===== src/rtl/fp_argmax_stream.sv =====
// Streaming floating-point argmax: one element per beat, reports index/value of the maximum
// and whether any NaN was seen. Define FP_ARGMAX_TOP2_EN to also track the runner-up.
module fp_argmax_stream #(
    parameter int unsigned N_CH  = 10,
    parameter int unsigned IDX_W = 4,
    parameter int unsigned EXP_W = 5,
    parameter int unsigned MAN_W = 10,
    localparam int unsigned FW   = 1 + EXP_W + MAN_W
) (
    input  logic             clk_i,
    input  logic             rst_ni,
    input  logic             start_i,
    input  logic             in_valid_i,
    output logic             in_ready_o,
    input  logic [FW-1:0]    in_data_i,
    output logic             busy_o,
    output logic             done_o,
    output logic [IDX_W-1:0] max_idx_o,
    output logic [FW-1:0]    max_val_o,
    output logic             nan_seen_o,
`ifdef FP_ARGMAX_TOP2_EN
    output logic [IDX_W-1:0] idx2_o,
    output logic [FW-1:0]    val2_o,
`endif
    output logic [IDX_W-1:0] count_o
);

    localparam logic [1:0] StIdle = 2'd0;
    localparam logic [1:0] StRun  = 2'd1;
    localparam logic [1:0] StDone = 2'd2;

    localparam logic [FW-1:0] SignBit = {1'b1, {(FW-1){1'b0}}};
    localparam logic [FW-1:0] QNaN    = {1'b0, {EXP_W{1'b1}}, 1'b1, {(MAN_W-1){1'b0}}};

    // Unsigned-comparable ordering key; -0 folds onto +0 so the two compare equal.
    function automatic logic [FW-1:0] key_of(input logic [FW-1:0] v);
        logic [FW-1:0] m;
        m = (v == SignBit) ? '0 : v;
        return m[FW-1] ? ~m : (m | SignBit);
    endfunction

    logic [1:0]       state_q, state_d;
    logic [IDX_W-1:0] count_q, count_d;
    logic [IDX_W-1:0] run_idx_q, run_idx_d;
    logic [FW-1:0]    run_val_q, run_val_d;
    logic             empty_q, empty_d;
    logic             nan_q, nan_d;
    logic             done_q, done_d;
    logic [IDX_W-1:0] max_idx_q, max_idx_d;
    logic [FW-1:0]    max_val_q, max_val_d;
    logic             nan_seen_q, nan_seen_d;
`ifdef FP_ARGMAX_TOP2_EN
    logic [IDX_W-1:0] run2_idx_q, run2_idx_d;
    logic [FW-1:0]    run2_val_q, run2_val_d;
    logic             empty2_q, empty2_d;
    logic [IDX_W-1:0] idx2_q, idx2_d;
    logic [FW-1:0]    val2_q, val2_d;
`endif

    logic          accept;
    logic          in_nan;
    logic [FW-1:0] in_key;
    logic          beats_max;

    assign accept    = (state_q == StRun) && in_valid_i;
    assign in_nan    = (&in_data_i[FW-2:MAN_W]) && (|in_data_i[MAN_W-1:0]);
    assign in_key    = key_of(in_data_i);
    assign beats_max = empty_q || (in_key > key_of(run_val_q));

    always_comb begin
        state_d    = state_q;
        count_d    = count_q;
        run_idx_d  = run_idx_q;
        run_val_d  = run_val_q;
        empty_d    = empty_q;
        nan_d      = nan_q;
        done_d     = 1'b0;
        max_idx_d  = max_idx_q;
        max_val_d  = max_val_q;
        nan_seen_d = nan_seen_q;
`ifdef FP_ARGMAX_TOP2_EN
        run2_idx_d = run2_idx_q;
        run2_val_d = run2_val_q;
        empty2_d   = empty2_q;
        idx2_d     = idx2_q;
        val2_d     = val2_q;
`endif
        case (state_q)
            StIdle: begin
                if (start_i) begin
                    state_d = StRun;
                    count_d = '0;
                    empty_d = 1'b1;
                    nan_d   = 1'b0;
`ifdef FP_ARGMAX_TOP2_EN
                    empty2_d = 1'b1;
`endif
                end
            end
            StRun: begin
                if (accept) begin
                    count_d = count_q + IDX_W'(1);
                    if (in_nan) begin
                        nan_d = 1'b1;
                    end else if (beats_max) begin
                        run_idx_d = count_q;
                        run_val_d = in_data_i;
                        empty_d   = 1'b0;
`ifdef FP_ARGMAX_TOP2_EN
                        // The displaced maximum is always at least as large as the old runner-up.
                        if (!empty_q) begin
                            run2_idx_d = run_idx_q;
                            run2_val_d = run_val_q;
                            empty2_d   = 1'b0;
                        end
                    end else if (empty2_q || (in_key > key_of(run2_val_q))) begin
                        run2_idx_d = count_q;
                        run2_val_d = in_data_i;
                        empty2_d   = 1'b0;
`endif
                    end
                    if (count_q == IDX_W'(N_CH - 1)) begin
                        state_d = StDone;
                    end
                end
            end
            StDone: begin
                state_d    = StIdle;
                done_d     = 1'b1;
                max_idx_d  = empty_q ? '0 : run_idx_q;
                max_val_d  = empty_q ? QNaN : run_val_q;
                nan_seen_d = nan_q;
`ifdef FP_ARGMAX_TOP2_EN
                idx2_d     = empty2_q ? '0 : run2_idx_q;
                val2_d     = empty2_q ? QNaN : run2_val_q;
`endif
            end
            default: state_d = StIdle;
        endcase
    end

    always_ff @(posedge clk_i or negedge rst_ni) begin
        if (!rst_ni) begin
            state_q    <= StIdle;
            count_q    <= '0;
            run_idx_q  <= '0;
            run_val_q  <= '0;
            empty_q    <= 1'b1;
            nan_q      <= 1'b0;
            done_q     <= 1'b0;
            max_idx_q  <= '0;
            max_val_q  <= '0;
            nan_seen_q <= 1'b0;
`ifdef FP_ARGMAX_TOP2_EN
            run2_idx_q <= '0;
            run2_val_q <= '0;
            empty2_q   <= 1'b1;
            idx2_q     <= '0;
            val2_q     <= '0;
`endif
        end else begin
            state_q    <= state_d;
            count_q    <= count_d;
            run_idx_q  <= run_idx_d;
            run_val_q  <= run_val_d;
            empty_q    <= empty_d;
            nan_q      <= nan_d;
            done_q     <= done_d;
            max_idx_q  <= max_idx_d;
            max_val_q  <= max_val_d;
            nan_seen_q <= nan_seen_d;
`ifdef FP_ARGMAX_TOP2_EN
            run2_idx_q <= run2_idx_d;
            run2_val_q <= run2_val_d;
            empty2_q   <= empty2_d;
            idx2_q     <= idx2_d;
            val2_q     <= val2_d;
`endif
        end
    end

    assign in_ready_o = (state_q == StRun);
    assign busy_o     = (state_q != StIdle);
    assign done_o     = done_q;
    assign max_idx_o  = max_idx_q;
    assign max_val_o  = max_val_q;
    assign nan_seen_o = nan_seen_q;
    assign count_o    = count_q;
`ifdef FP_ARGMAX_TOP2_EN
    assign idx2_o     = idx2_q;
    assign val2_o     = val2_q;
`endif

endmodule


===== config.mk =====
export PLATFORM = asap7
export DESIGN_NAME = fp_argmax_stream
export DESIGN_NICKNAME = d
export VERILOG_FILES = /design/src/rtl/fp_argmax_stream.sv
export SDC_FILE = /design/constraint.sdc
export NUM_CORES = 1
export LEC_CHECK = 0
export ABC_AREA = 1
export BUFFER_PORTS_ARGS = -buffer_cell BUFx2_ASAP7_75t_R
export CORE_ASPECT_RATIO = 0.8
export CORE_MARGIN = 2
export CORE_UTILIZATION = 55
export CORNER = TC
export DETAILED_ROUTE_END_ITERATION = 10
export PLACE_DENSITY_LB_ADDON = 0.08
export SYNTH_ARGS = -nofsm -noshare
export SYNTH_HDL_FRONTEND = slang
export SYNTH_SLANG_ARGS = --single-unit
export TNS_END_PERCENT = 50

===== constraint.sdc =====
# times in ps, capacitances in fF
create_clock -name clk_i -period 515 [get_ports clk_i]
set_input_delay 77.25 -clock clk_i [delete_from_list [all_inputs] [get_ports clk_i]]
set_output_delay 77.25 -clock clk_i [all_outputs]
set_load 3 [all_outputs]

==> impl_results.md, run 1 <==
* Cell Count, Final, Fillers Out at 550
* CTS resizes at 0
* # Max-Cap Violations at 0
* Fmax achieved at 2040 MHz
* # H-tree levels at 2
* Final HPWL DP at 818 um
* CP Capture Point: run_idx_q[2]
* Post-synthesis compound-gate area fraction at 0.141
* Dpl cell area at 60.8 um2
* DR WL/cell at 1.82 um
* Mapped Avg Cell Area at 0.140 um2
* Die area at 193 um2
* Reg2reg setup slack at 25 ps
* CTS tree: built
* Xor-xnor portion of the synthesized cell area at 0.155
* Worst reg2reg path startpoint: run_val_q[15]
* Fin area at 61.8 um2
* Min-delay src: in_data_i[1]
* Buffers added on ports at 47
* Simple-Gate Fraction of Synth Area at 0.271
* Setup TNS at 0 ps
* M2 Wirelength at 409 um
* Area occupied by multi-input gates at 31.0 um2
* Sinks on Clock Net at 50
* Worst-path maximum fanout at 15
* Setup Crit Path Kind: flop to flop
* Layout area overhead at 15.2%
* Hold Crit Class: input port to flop
* Crit path launch: run_val_q[15]
* Vias per inst at 6.22
* R2R depth at 18
* Yosys warning count at 1
* Largest family of logic cells by synthesized area: simple AND/OR/NAND/NOR gates
* Layout Nets at 505
* Latest clock arrival within the worst-skew pair at 58 ps
* CP required at 557 ps
* Largest net degree at the start of global routing at 51
* Adder-cell share of the synthesized area at 0.00978
* Die height at 12.8 um
* Seq/Total Area, Yosys at 0.353
* Area of the core at 94.7 um2
* M4 wire len at 98 um
* Worst setup SP type: flop
* Rel. slew slack at 0.311
* Vias in the first global route at 3220
* Final design utilization at 0.653
* First-pass GRT wire length at 1.63 mm
* Final WS setup at 24.7 ps
* FF+latch count, synth at 50
* Final hold violation count at 0
* Layout cell share with drive strength beyond 1 at 0.327
* Antenna diodes at 0
* TritonCTS Buffers at 5
* Via count at 3420
* CTS root buffer: BUFx4
* Final setup viols at 0
* Initial Util at 0.566
* Reg clk slew, reported paths at 27 ps
* Worst r2r dst: run_idx_q[2]
* Chip width at 15.0 um
* Clock Skews at 3.71 ps
* Rows at 32
* Pwr per Cell Area at 12700 mW/mm2
* Post-CTS Hold Fix Bufs at 0
* Drt pass-1 iters at 3
* GRT Resource Usage Total at 0.0642
* Syn Inst Count at 384
* CP Capture Type: flop
* # fillers at 531
* Yosys cell types at 30
* Post-CTS Setup Bufs at 0
* Max VDD drop at 0.00549 V
* Initial DRC count at 57
* WL final at 1.00 mm
* RSZ-0062 raised after global routing: false
* Drt drc at 0
* Clock buffer depth at 2
* P_leak at 42.4 nW
* Register area at 19.0 um2
* Pre-CTS WS at 5.78 ps
* Final Max Tran Viols at 0
* Min Tclk post-route at 490 ps
* Gpl congestion at 0.550
* Synthesized area at 53.7 um2
* Status: finished clean
* Ports at 48
* Placed instance count at 542
* M3 wire len at 478 um
* Grt total ovfl at 0
* Period Utilization, post-route at 0.952
* Arrival time at the worst endpoint at 532 ps
* Detail Route Antenna Nets at 0
* Worst-Margin Slew at 221 ps
==> worst max-delay path, cell delays in order (launching register included) <==
cell and delay (ps):
DFFASRHQNx1 78, INVx2 20, NAND2x1 16, NOR2x1 14, NAND2x1 21, OAI21x1 15, BUFx6f 28, XOR2x2 37
XNOR2x2 31, NOR2x1 15, NAND2x1 23, NOR2x1 19, NAND3x1 18, OAI21x1 22, NAND2x2 16, AND2x4 38
BUFx6f 30, NAND2x2 13, NAND2x2 11
==> metrics by stage <==
stage	power, mW	hold slack, ps
finish	0.783	42.8
global route	0.814	40.4
CTS	0.787	42.5
detailed placement	0.717	57.0
global placement	0.711	56.5
floorplan	0.652	50.6
==> cell usage in the layout (no fill, tap or decap) <==
cell type and instances:
BUFx10 2, AO32x1 1, OA21x2 5, XOR2x1 5, NAND2x2 33, XOR2x2 32
XNOR2x1 5, TIEHIx1 50, BUFx4 5, AND5x1 1, NAND3x1 1, BUFx2 47
NOR2x1 38, OR3x1 8, NAND2x1 38, BUFx6f 4, NOR3x1 2, OR2x2 1
DFFASRHQNx1 50, AND2x2 3, NOR2x2 1, AO21x1 38, OA211x2 1, MAJx2 4
INVx3 1, INVx1 47, AND3x1 13, OAI21x1 19, AOI21x1 11, XNOR2x2 9
AND2x4 1, BUFx3 7, INVx2 3
==> where the power goes <==
part | internal (mW) | total (mW) | switching (mW)
clock network | 0.0347 | 0.0713 | 0.0366
registers | 0.150 | 0.194 | 0.0432
logic | 0.246 | 0.518 | 0.272
==> cells by family (layout without fill, tap and decap cells) <==
| family | count (synthesis) | in the layout |
|---|---|---|
| AOI/OAI and AO/OA | 75 | 75 |
| xor gates and xnor gates | 51 | 51 |
| adders and majority gates | 4 | 4 |
| buffers and inverters | 63 | 116 |
| DFF | 50 | 50 |
| other | 1 | 50 |
| and+or+nand+nor | 140 | 140 |
==> final cells by class <==
type | count | share of cell area
Clock buffer | 7 | 0.0149
Timing Repair Buffer | 58 | 0.0748
Tie cell | 50 | 0.0354
Inverter | 50 | 0.0361
Clock inverter | 1 | 0.00118
Tap cell | 64 | 0.0302
Multi-Input combinational cell | 270 | 0.501
Sequential cell | 50 | 0.307
==> routing by layer <==
| metal | vias to the layer above | share of wire | global-route usage |
|---|---|---|---|
| M4 | 25 | 0.098 | 0.0203 |
| M2 | 1882 | 0.41 | 0.156 |
| M1 | 1332 | - | - |
| M3 | 181 | 0.48 | 0.126 |
| M7 | - | 0 | 0 |
| M6 | 0 | 0 | 0 |
| M5 | 0 | 0.015 | 0.00922 |
==> synth_stat cells, drive strengths merged <==
library cell	instances	area (um2)
MAJ	4	0.525
INV	50	2.23
AOI21	11	1.28
AO21	38	3.32
DFFASRHQN	50	19.0
OAI21	19	2.22
OR2	1	0.0875
TIEHI	1	0.0437
NOR2	39	3.47
NAND3	1	0.160
OA211	1	0.117
OR3	8	0.700
OA21	5	0.510
AND3	13	1.14
NAND2	71	8.14
XNOR2	14	2.32
NOR3	2	0.321
AO32	1	0.117
BUF	13	1.47
AND2	4	0.408
AND5	1	0.117
XOR2	37	6.01
==> worst min path at each step <==
stage / endpoint / cells past startpoint
after floorplan: empty_q / 0
after global placement: max_val_o[9] / 1
after detailed placement: max_val_o[9] / 1
after CTS: run_val_q[9] / 3
after global routing: run_val_q[8] / 3
final: run_val_q[1] / 3
==> registers in the layout, indices dropped and copies added (netlist names) <==
register	flops
done_o	1
empty_q	1
max_idx_o	4
nan_seen_o	1
nan_q	1
max_val_o	16
state_q	2
run_idx_q	4
run_val_q	16
count_o	4
No activity file was read; power rests on OpenSTA's default activity.
==> inputs of run 2 (changes only) <==
--- a/config.mk
+++ b/config.mk
@@ -5,7 +5,7 @@
 export SDC_FILE = /design/constraint.sdc
 export NUM_CORES = 1
 export LEC_CHECK = 0
-export ABC_AREA = 1
+export ABC_AREA = 0
 export BUFFER_PORTS_ARGS = -buffer_cell BUFx2_ASAP7_75t_R
 export CORE_ASPECT_RATIO = 0.8
 export CORE_MARGIN = 2
==> impl_results.md, run 2 <==
* Worst r2r dst: empty_q
* Commonest cells in the netlist: INVx1 (58), DFFASRHQNx1 (50), OA21x2 (32), OR4x1 (30)
* Internal power at 0.437 mW
* Min Tclk post-route at 502 ps
* Pre-CTS WS at 5.00 ps
* Grt total ovfl at 0
* Pwr per Cell Area at 12000 mW/mm2
* Drt pass-1 iters at 3
* Die height at 12.8 um
* Setup Crit Path Kind: flop to flop
* Xor-xnor portion of the synthesized cell area at 0.115
* Hold EP: count_o[1]
* Top cells by area, synth: DFFASRHQNx1 (35%), OA21x2 (6.1%), OR4x1 (5.7%)
* First-pass GRT wire length at 1.93 mm
* CP Capture Type: flop
* Final setup viols at 0
* Worst reg2reg path startpoint: run_val_q[0]
* Synth top area share at 0.355
* Initial Util at 0.565
* Final design utilization at 0.662
* FF+latch count, synth at 50
* Buffers added on ports at 47
* Reg2reg setup slack at 13 ps
* Flop pwr share at 0.266
* Yosys cell types at 43
* Final WS setup at 13.0 ps
* Period Utilization, post-route at 0.975
* Drt drc at 0
* Rel. slew slack at 0.298
* Largest family of logic cells by synthesized area: simple AND/OR/NAND/NOR gates
* Post-synthesis compound-gate area fraction at 0.178
* Adder-cell share of the synthesized area at 0.00245
* CTS tree: built
* Die area at 193 um2
* Worst Hold Depth at 3
* Yosys warning count at 1
* Antenna diodes at 0
* Seq/Total Area, Yosys at 0.355
* R2R depth at 10
* Hold Slack at 46.2 ps
* Commonest non-fill, non-tap cell in the layout: INVx1
* GRT Resource Usage Total at 0.0756
* Area of the core at 94.7 um2
* Setup TNS at 0 ps
* CP required at 551 ps
* Chip width at 15.0 um
* Status: finished clean
* Min-delay src: start_i
* CTS root buffer: BUFx4
* # H-tree levels at 2
* Switching power at 0.314 mW
* Largest net degree at the start of global routing at 51
* Sinks on Clock Net at 50
* RSZ-0062 raised after global routing: true
* TritonCTS Buffers at 5
* Synthesized area at 53.5 um2
* Layout area overhead at 17.2%
* Detail Route Antenna Nets at 0
* Switching Fraction at 0.418
* WL final at 1.23 mm
* Fmax achieved at 1990 MHz
* Rows at 32
* Gpl congestion at 0.619
* DR WL/cell at 2.13 um
* Vias per inst at 7.28
* Initial DRC count at 86
* Final Max Tran Viols at 0
* Worst-path maximum fanout at 21
* Mapped Avg Cell Area at 0.134 um2
* Arrival time at the worst endpoint at 538 ps
* Combinational share of power at 0.643
* P_leak at 45.1 nW
* Hold Crit Class: input port to flop
* Post-CTS Hold Fix Bufs at 0
* # Max-Cap Violations at 0
* Clock Skews at 3.89 ps
* Clock buffer depth at 2
* Syn Inst Count at 399
* Commonest cells after routing, fill and taps aside: INVx1 (58), DFFASRHQNx1 (50), TIEHIx1 (50)
* Power Total at 0.752 mW
* Via count at 4209
* Final HPWL DP at 989 um
* Worst-Margin Slew at 225 ps
* Most common cell in the netlist: INVx1
* Vias in the first global route at 3760
* Latest clock arrival within the worst-skew pair at 57 ps
* Layout cell share with drive strength beyond 1 at 0.352
* Reg clk slew, reported paths at 27 ps
* Simple-Gate Fraction of Synth Area at 0.260
* Max VDD drop at 0.00567 V
* Predominant post-synthesis flop cell: DFFASRHQNx1
* Async S/R FF share, synth at 1.00
* Final hold violation count at 0
* Clock share of power at 0.091
* Worst setup SP type: flop
* Biggest area consumer among synthesized cells: DFFASRHQNx1
* Layout Nets at 533
* Ports at 48
-- run 2: critical path, cell delays in order (launching register included) --
cell	delay (ps)
DFFASRHQNx1	76
AND4x1	50
AND5x2	54
NOR2x2	29
XNOR2x1	47
OR3x1	45
NAND2x1	18
AND5x1	44
AO32x2	40
NOR3x2	41
AOI221x1	30
-- run 2: power by group through the flow --
stage / clock [mW] / combinational, mW / sequential (mW)
6_report: 0.0683 / 0.484 / 0.200
4_1_cts: 0.0691 / 0.484 / 0.200
5_1_grt: 0.0725 / 0.504 / 0.203
3_5_place_dp: 0 / 0.481 / 0.203
2_1_floorplan: 0 / 0.400 / 0.204
3_3_place_gp: 0 / 0.476 / 0.203
-- run 2: cell families (layout without fill, tap and decap cells) --
logic type      after synthesis  count (layout)
xor+xnor                     38              38
buf+inv                      81             147
flops                        50              50
compound gates               88              88
simple gates                140             140
other cells                   1              50
fa+ha+maj                     1               1
-- run 2: layout make-up --
type | count | area (um2)
multi-input combinational | 267 | 29.7
tap | 64 | 1.87
tie | 50 | 2.19
clock buffer | 8 | 0.962
fill | 533 | 32.0
timing repair buffer | 81 | 6.52
inverter | 58 | 2.54
sequential | 50 | 19.0
-- run 2: worst max path at each step --
stage / startpoint / end / slack [ps] / cells after the start
2_1_floorplan: in_data_i[2] / run_val_q[9] / 30 / 13
3_3_place_gp: in_data_i[4] / run_idx_q[2] / 9 / 12
3_5_place_dp: in_data_i[8] / run_idx_q[1] / 5 / 11
4_1_cts: run_val_q[0] / empty_q / 17 / 10
5_1_grt: run_val_q[0] / empty_q / -0.6 / 10
6_report: run_val_q[0] / empty_q / 13 / 10
-- run 2: per-layer routing --
| metal | wire (um) | GRT usage |
|---|---|---|
| M2 | 476 | 0.183 |
| M3 | 563 | 0.146 |
| M4 | 148 | 0.0233 |
| M5 | 43 | 0.0155 |
| M6 | 0 | 0 |
| M7 | 0 | 0 |
-- run 2: metrics by stage --
stage / std cells / area [um2]
floorplan: 448 / 55.6
global placement: 570 / 61.7
detailed placement: 570 / 61.7
CTS: 578 / 62.7
global route: 578 / 62.7
finish: 578 / 62.7
-- run 2: timing repair --
item,in CTS,in global routing
endpoints found under the setup margin,0,1
setup buffers,0,0
endpoints found under the hold margin,0,0
resized for setup,0,0
==> inputs of run 3 (changes only) <==
--- a/config.mk
+++ b/config.mk
@@ -12,7 +12,9 @@
 export CORE_UTILIZATION = 55
 export CORNER = TC
 export DETAILED_ROUTE_END_ITERATION = 10
+export GPL_TIMING_DRIVEN = 0
 export PLACE_DENSITY_LB_ADDON = 0.08
+export SLEW_MARGIN = 20
 export SYNTH_ARGS = -nofsm -noshare
 export SYNTH_HDL_FRONTEND = slang
 export SYNTH_SLANG_ARGS = --single-unit
==> impl_results.md, run 3 (same netlist as run 2, synthesis figures left out) <==
* CP Capture Type: flop
* Initial Util at 0.565
* # Max-Cap Violations at 0
* Final design utilization at 0.654
* Hold Crit Class: input port to flop
* P_leak at 44.3 nW
* M4 wire len at 149 um
* Cell Count, Final, Fillers Out at 568
* RSZ-0062 raised after global routing: false
* Reg clk slew, reported paths at 29 ps
* M2 Wirelength at 449 um
* Pre-CTS WS at -9.10 ps
* Drt pass-1 iters at 3
* Switching power at 0.319 mW
* Fmax achieved at 1990 MHz
* CTS root buffer: BUFx4
* Buffers added on ports at 44
* Power Total at 0.754 mW
* M3 wire len at 560 um
* Grt total ovfl at 0
* First-pass GRT wire length at 1.90 mm
* Layout area overhead at 15.8%
* Worst reg2reg path startpoint: run_val_q[13]
* Antenna diodes at 0
* Fin area at 61.9 um2
* DR WL/cell at 2.11 um
* Period Utilization, post-route at 0.977
* CTS resizes at 0
* # H-tree levels at 2
* Gpl congestion at 0.600
* Worst-path maximum fanout at 10
* Commonest non-fill, non-tap cell in the layout: INVx1
* Commonest cells after routing, fill and taps aside: INVx1 (58), BUFx2 (54), DFFASRHQNx1 (50), TIEHIx1 (50), OA21x2 (32)
* Clock buffer depth at 2
* WL final at 1.20 mm
* Switching Fraction at 0.424
* Arrival time at the worst endpoint at 558 ps
* Combinational share of power at 0.641
* TritonCTS Buffers at 5
* Chip width at 15.0 um
* Placed instance count at 556
* Final WS setup at 12.0 ps
* Area of the core at 94.7 um2
* Via count at 4107
* Pwr per Cell Area at 12200 mW/mm2
* Hold EP: count_o[1]
* Latest clock arrival within the worst-skew pair at 59 ps
* Vias per inst at 7.23
* Flop pwr share at 0.271
* Final hold violation count at 0
* Rows at 32
* Min Tclk post-route at 503 ps
* Final Max Tran Viols at 0
* Reg2reg setup slack at 12 ps
* Rel. slew slack at 0.281
* R2R depth at 11
* Min-delay src: start_i
* CP required at 570 ps
* Hold Slack at 42.1 ps
* Layout Nets at 523
* Final setup viols at 0
* Detail Route Antenna Nets at 0
* Worst setup SP type: flop
* Initial DRC count at 130
* Worst Hold Depth at 3
* Dpl cell area at 60.7 um2
* Die area at 193 um2
* Clock Skews at 4.55 ps
* Ports at 48
* Clock share of power at 0.089
* Setup TNS at 0 ps
* GRT Resource Usage Total at 0.0755
* Sinks on Clock Net at 50
* CTS tree: built
* Worst-Margin Slew at 230 ps
* Die height at 12.8 um
* Internal power at 0.434 mW
* Status: finished clean
* Setup Crit Path Kind: flop to flop
* Largest net degree at the start of global routing at 51
* Layout cell share with drive strength beyond 1 at 0.339
* Max VDD drop at 0.00528 V
* Final HPWL DP at 957 um
* Vias in the first global route at 3708
* Worst r2r dst: run_idx_q[0]
* Drt drc at 0
[run 3: cell types whose count changed in the layout (fill, tap and decap cells not counted)]
cell	before	now
BUFx2	48	54
BUFx3	32	9
BUFx4f	0	2
BUFx6f	2	6
BUFx8	1	0
INVx4	0	1
INVx5	0	1
[run 3: per-layer routing]
| metal | track usage | part of all wire | up-vias |
|---|---|---|---|
| M7 | 0 | 0 | - |
| M6 | 0 | 0 | 0 |
| M5 | 0.0176 | 0.033 | 0 |
| M4 | 0.0223 | 0.12 | 35 |
| M3 | 0.147 | 0.47 | 309 |
| M2 | 0.181 | 0.37 | 2221 |
| M1 | - | - | 1542 |
[run 3: what timing repair did]
action | CTS | global route
endpoints found under the setup margin | 0 | 10
setup buffers | 0 | 4
hold buffers | 0 | 0
[run 3: power by group through the flow]
stage	Clock (mW)	Sequential, mW	Combinational [mW]
6_report	0.0667	0.204	0.483
5_1_grt	0.0706	0.207	0.504
4_1_cts	0.0676	0.206	0.474
3_5_place_dp	0	0.210	0.472
3_3_place_gp	0	0.209	0.468
2_1_floorplan	0	0.204	0.400
[run 3: area by class of cell]
cell class / count / area [um2]
tie cells: 50 / 2.19
clock inverters: 2 / 0.190
plain buffers: 23 / 2.27
fillers: 539 / 32.8
inverters: 58 / 2.54
well taps: 64 / 1.87
multi-input cells: 267 / 29.7
repair buffers: 48 / 3.56
flip-flops and latches: 50 / 19.0
clock buffers: 6 / 0.714
[run 3: worst max path at each step]
| stage | from | end | slack, ps | cells past startpoint |
|---|---|---|---|---|
| after floorplan | in_data_i[2] | run_val_q[9] | 30 | 13 |
| after global placement | in_data_i[8] | run_val_q[9] | -7 | 13 |
| after detailed placement | in_data_i[8] | run_val_q[9] | -9 | 13 |
| after CTS | run_val_q[9] | run_val_q[0] | 11 | 11 |
| after global routing | run_val_q[2] | run_val_q[0] | 2 | 12 |
| final | run_val_q[13] | run_idx_q[0] | 12 | 11 |
[run 3: worst max-delay path, cell delays in order (launching register included)]
cell	delay, ps
DFFASRHQNx1	82
AND4x1	52
AND5x2	53
NOR2x2	29
XNOR2x1	45
OR3x1	45
NAND2x1	20
AND5x1	45
AO32x2	42
NOR3x2	24
BUFx4f	30
OA21x2	27
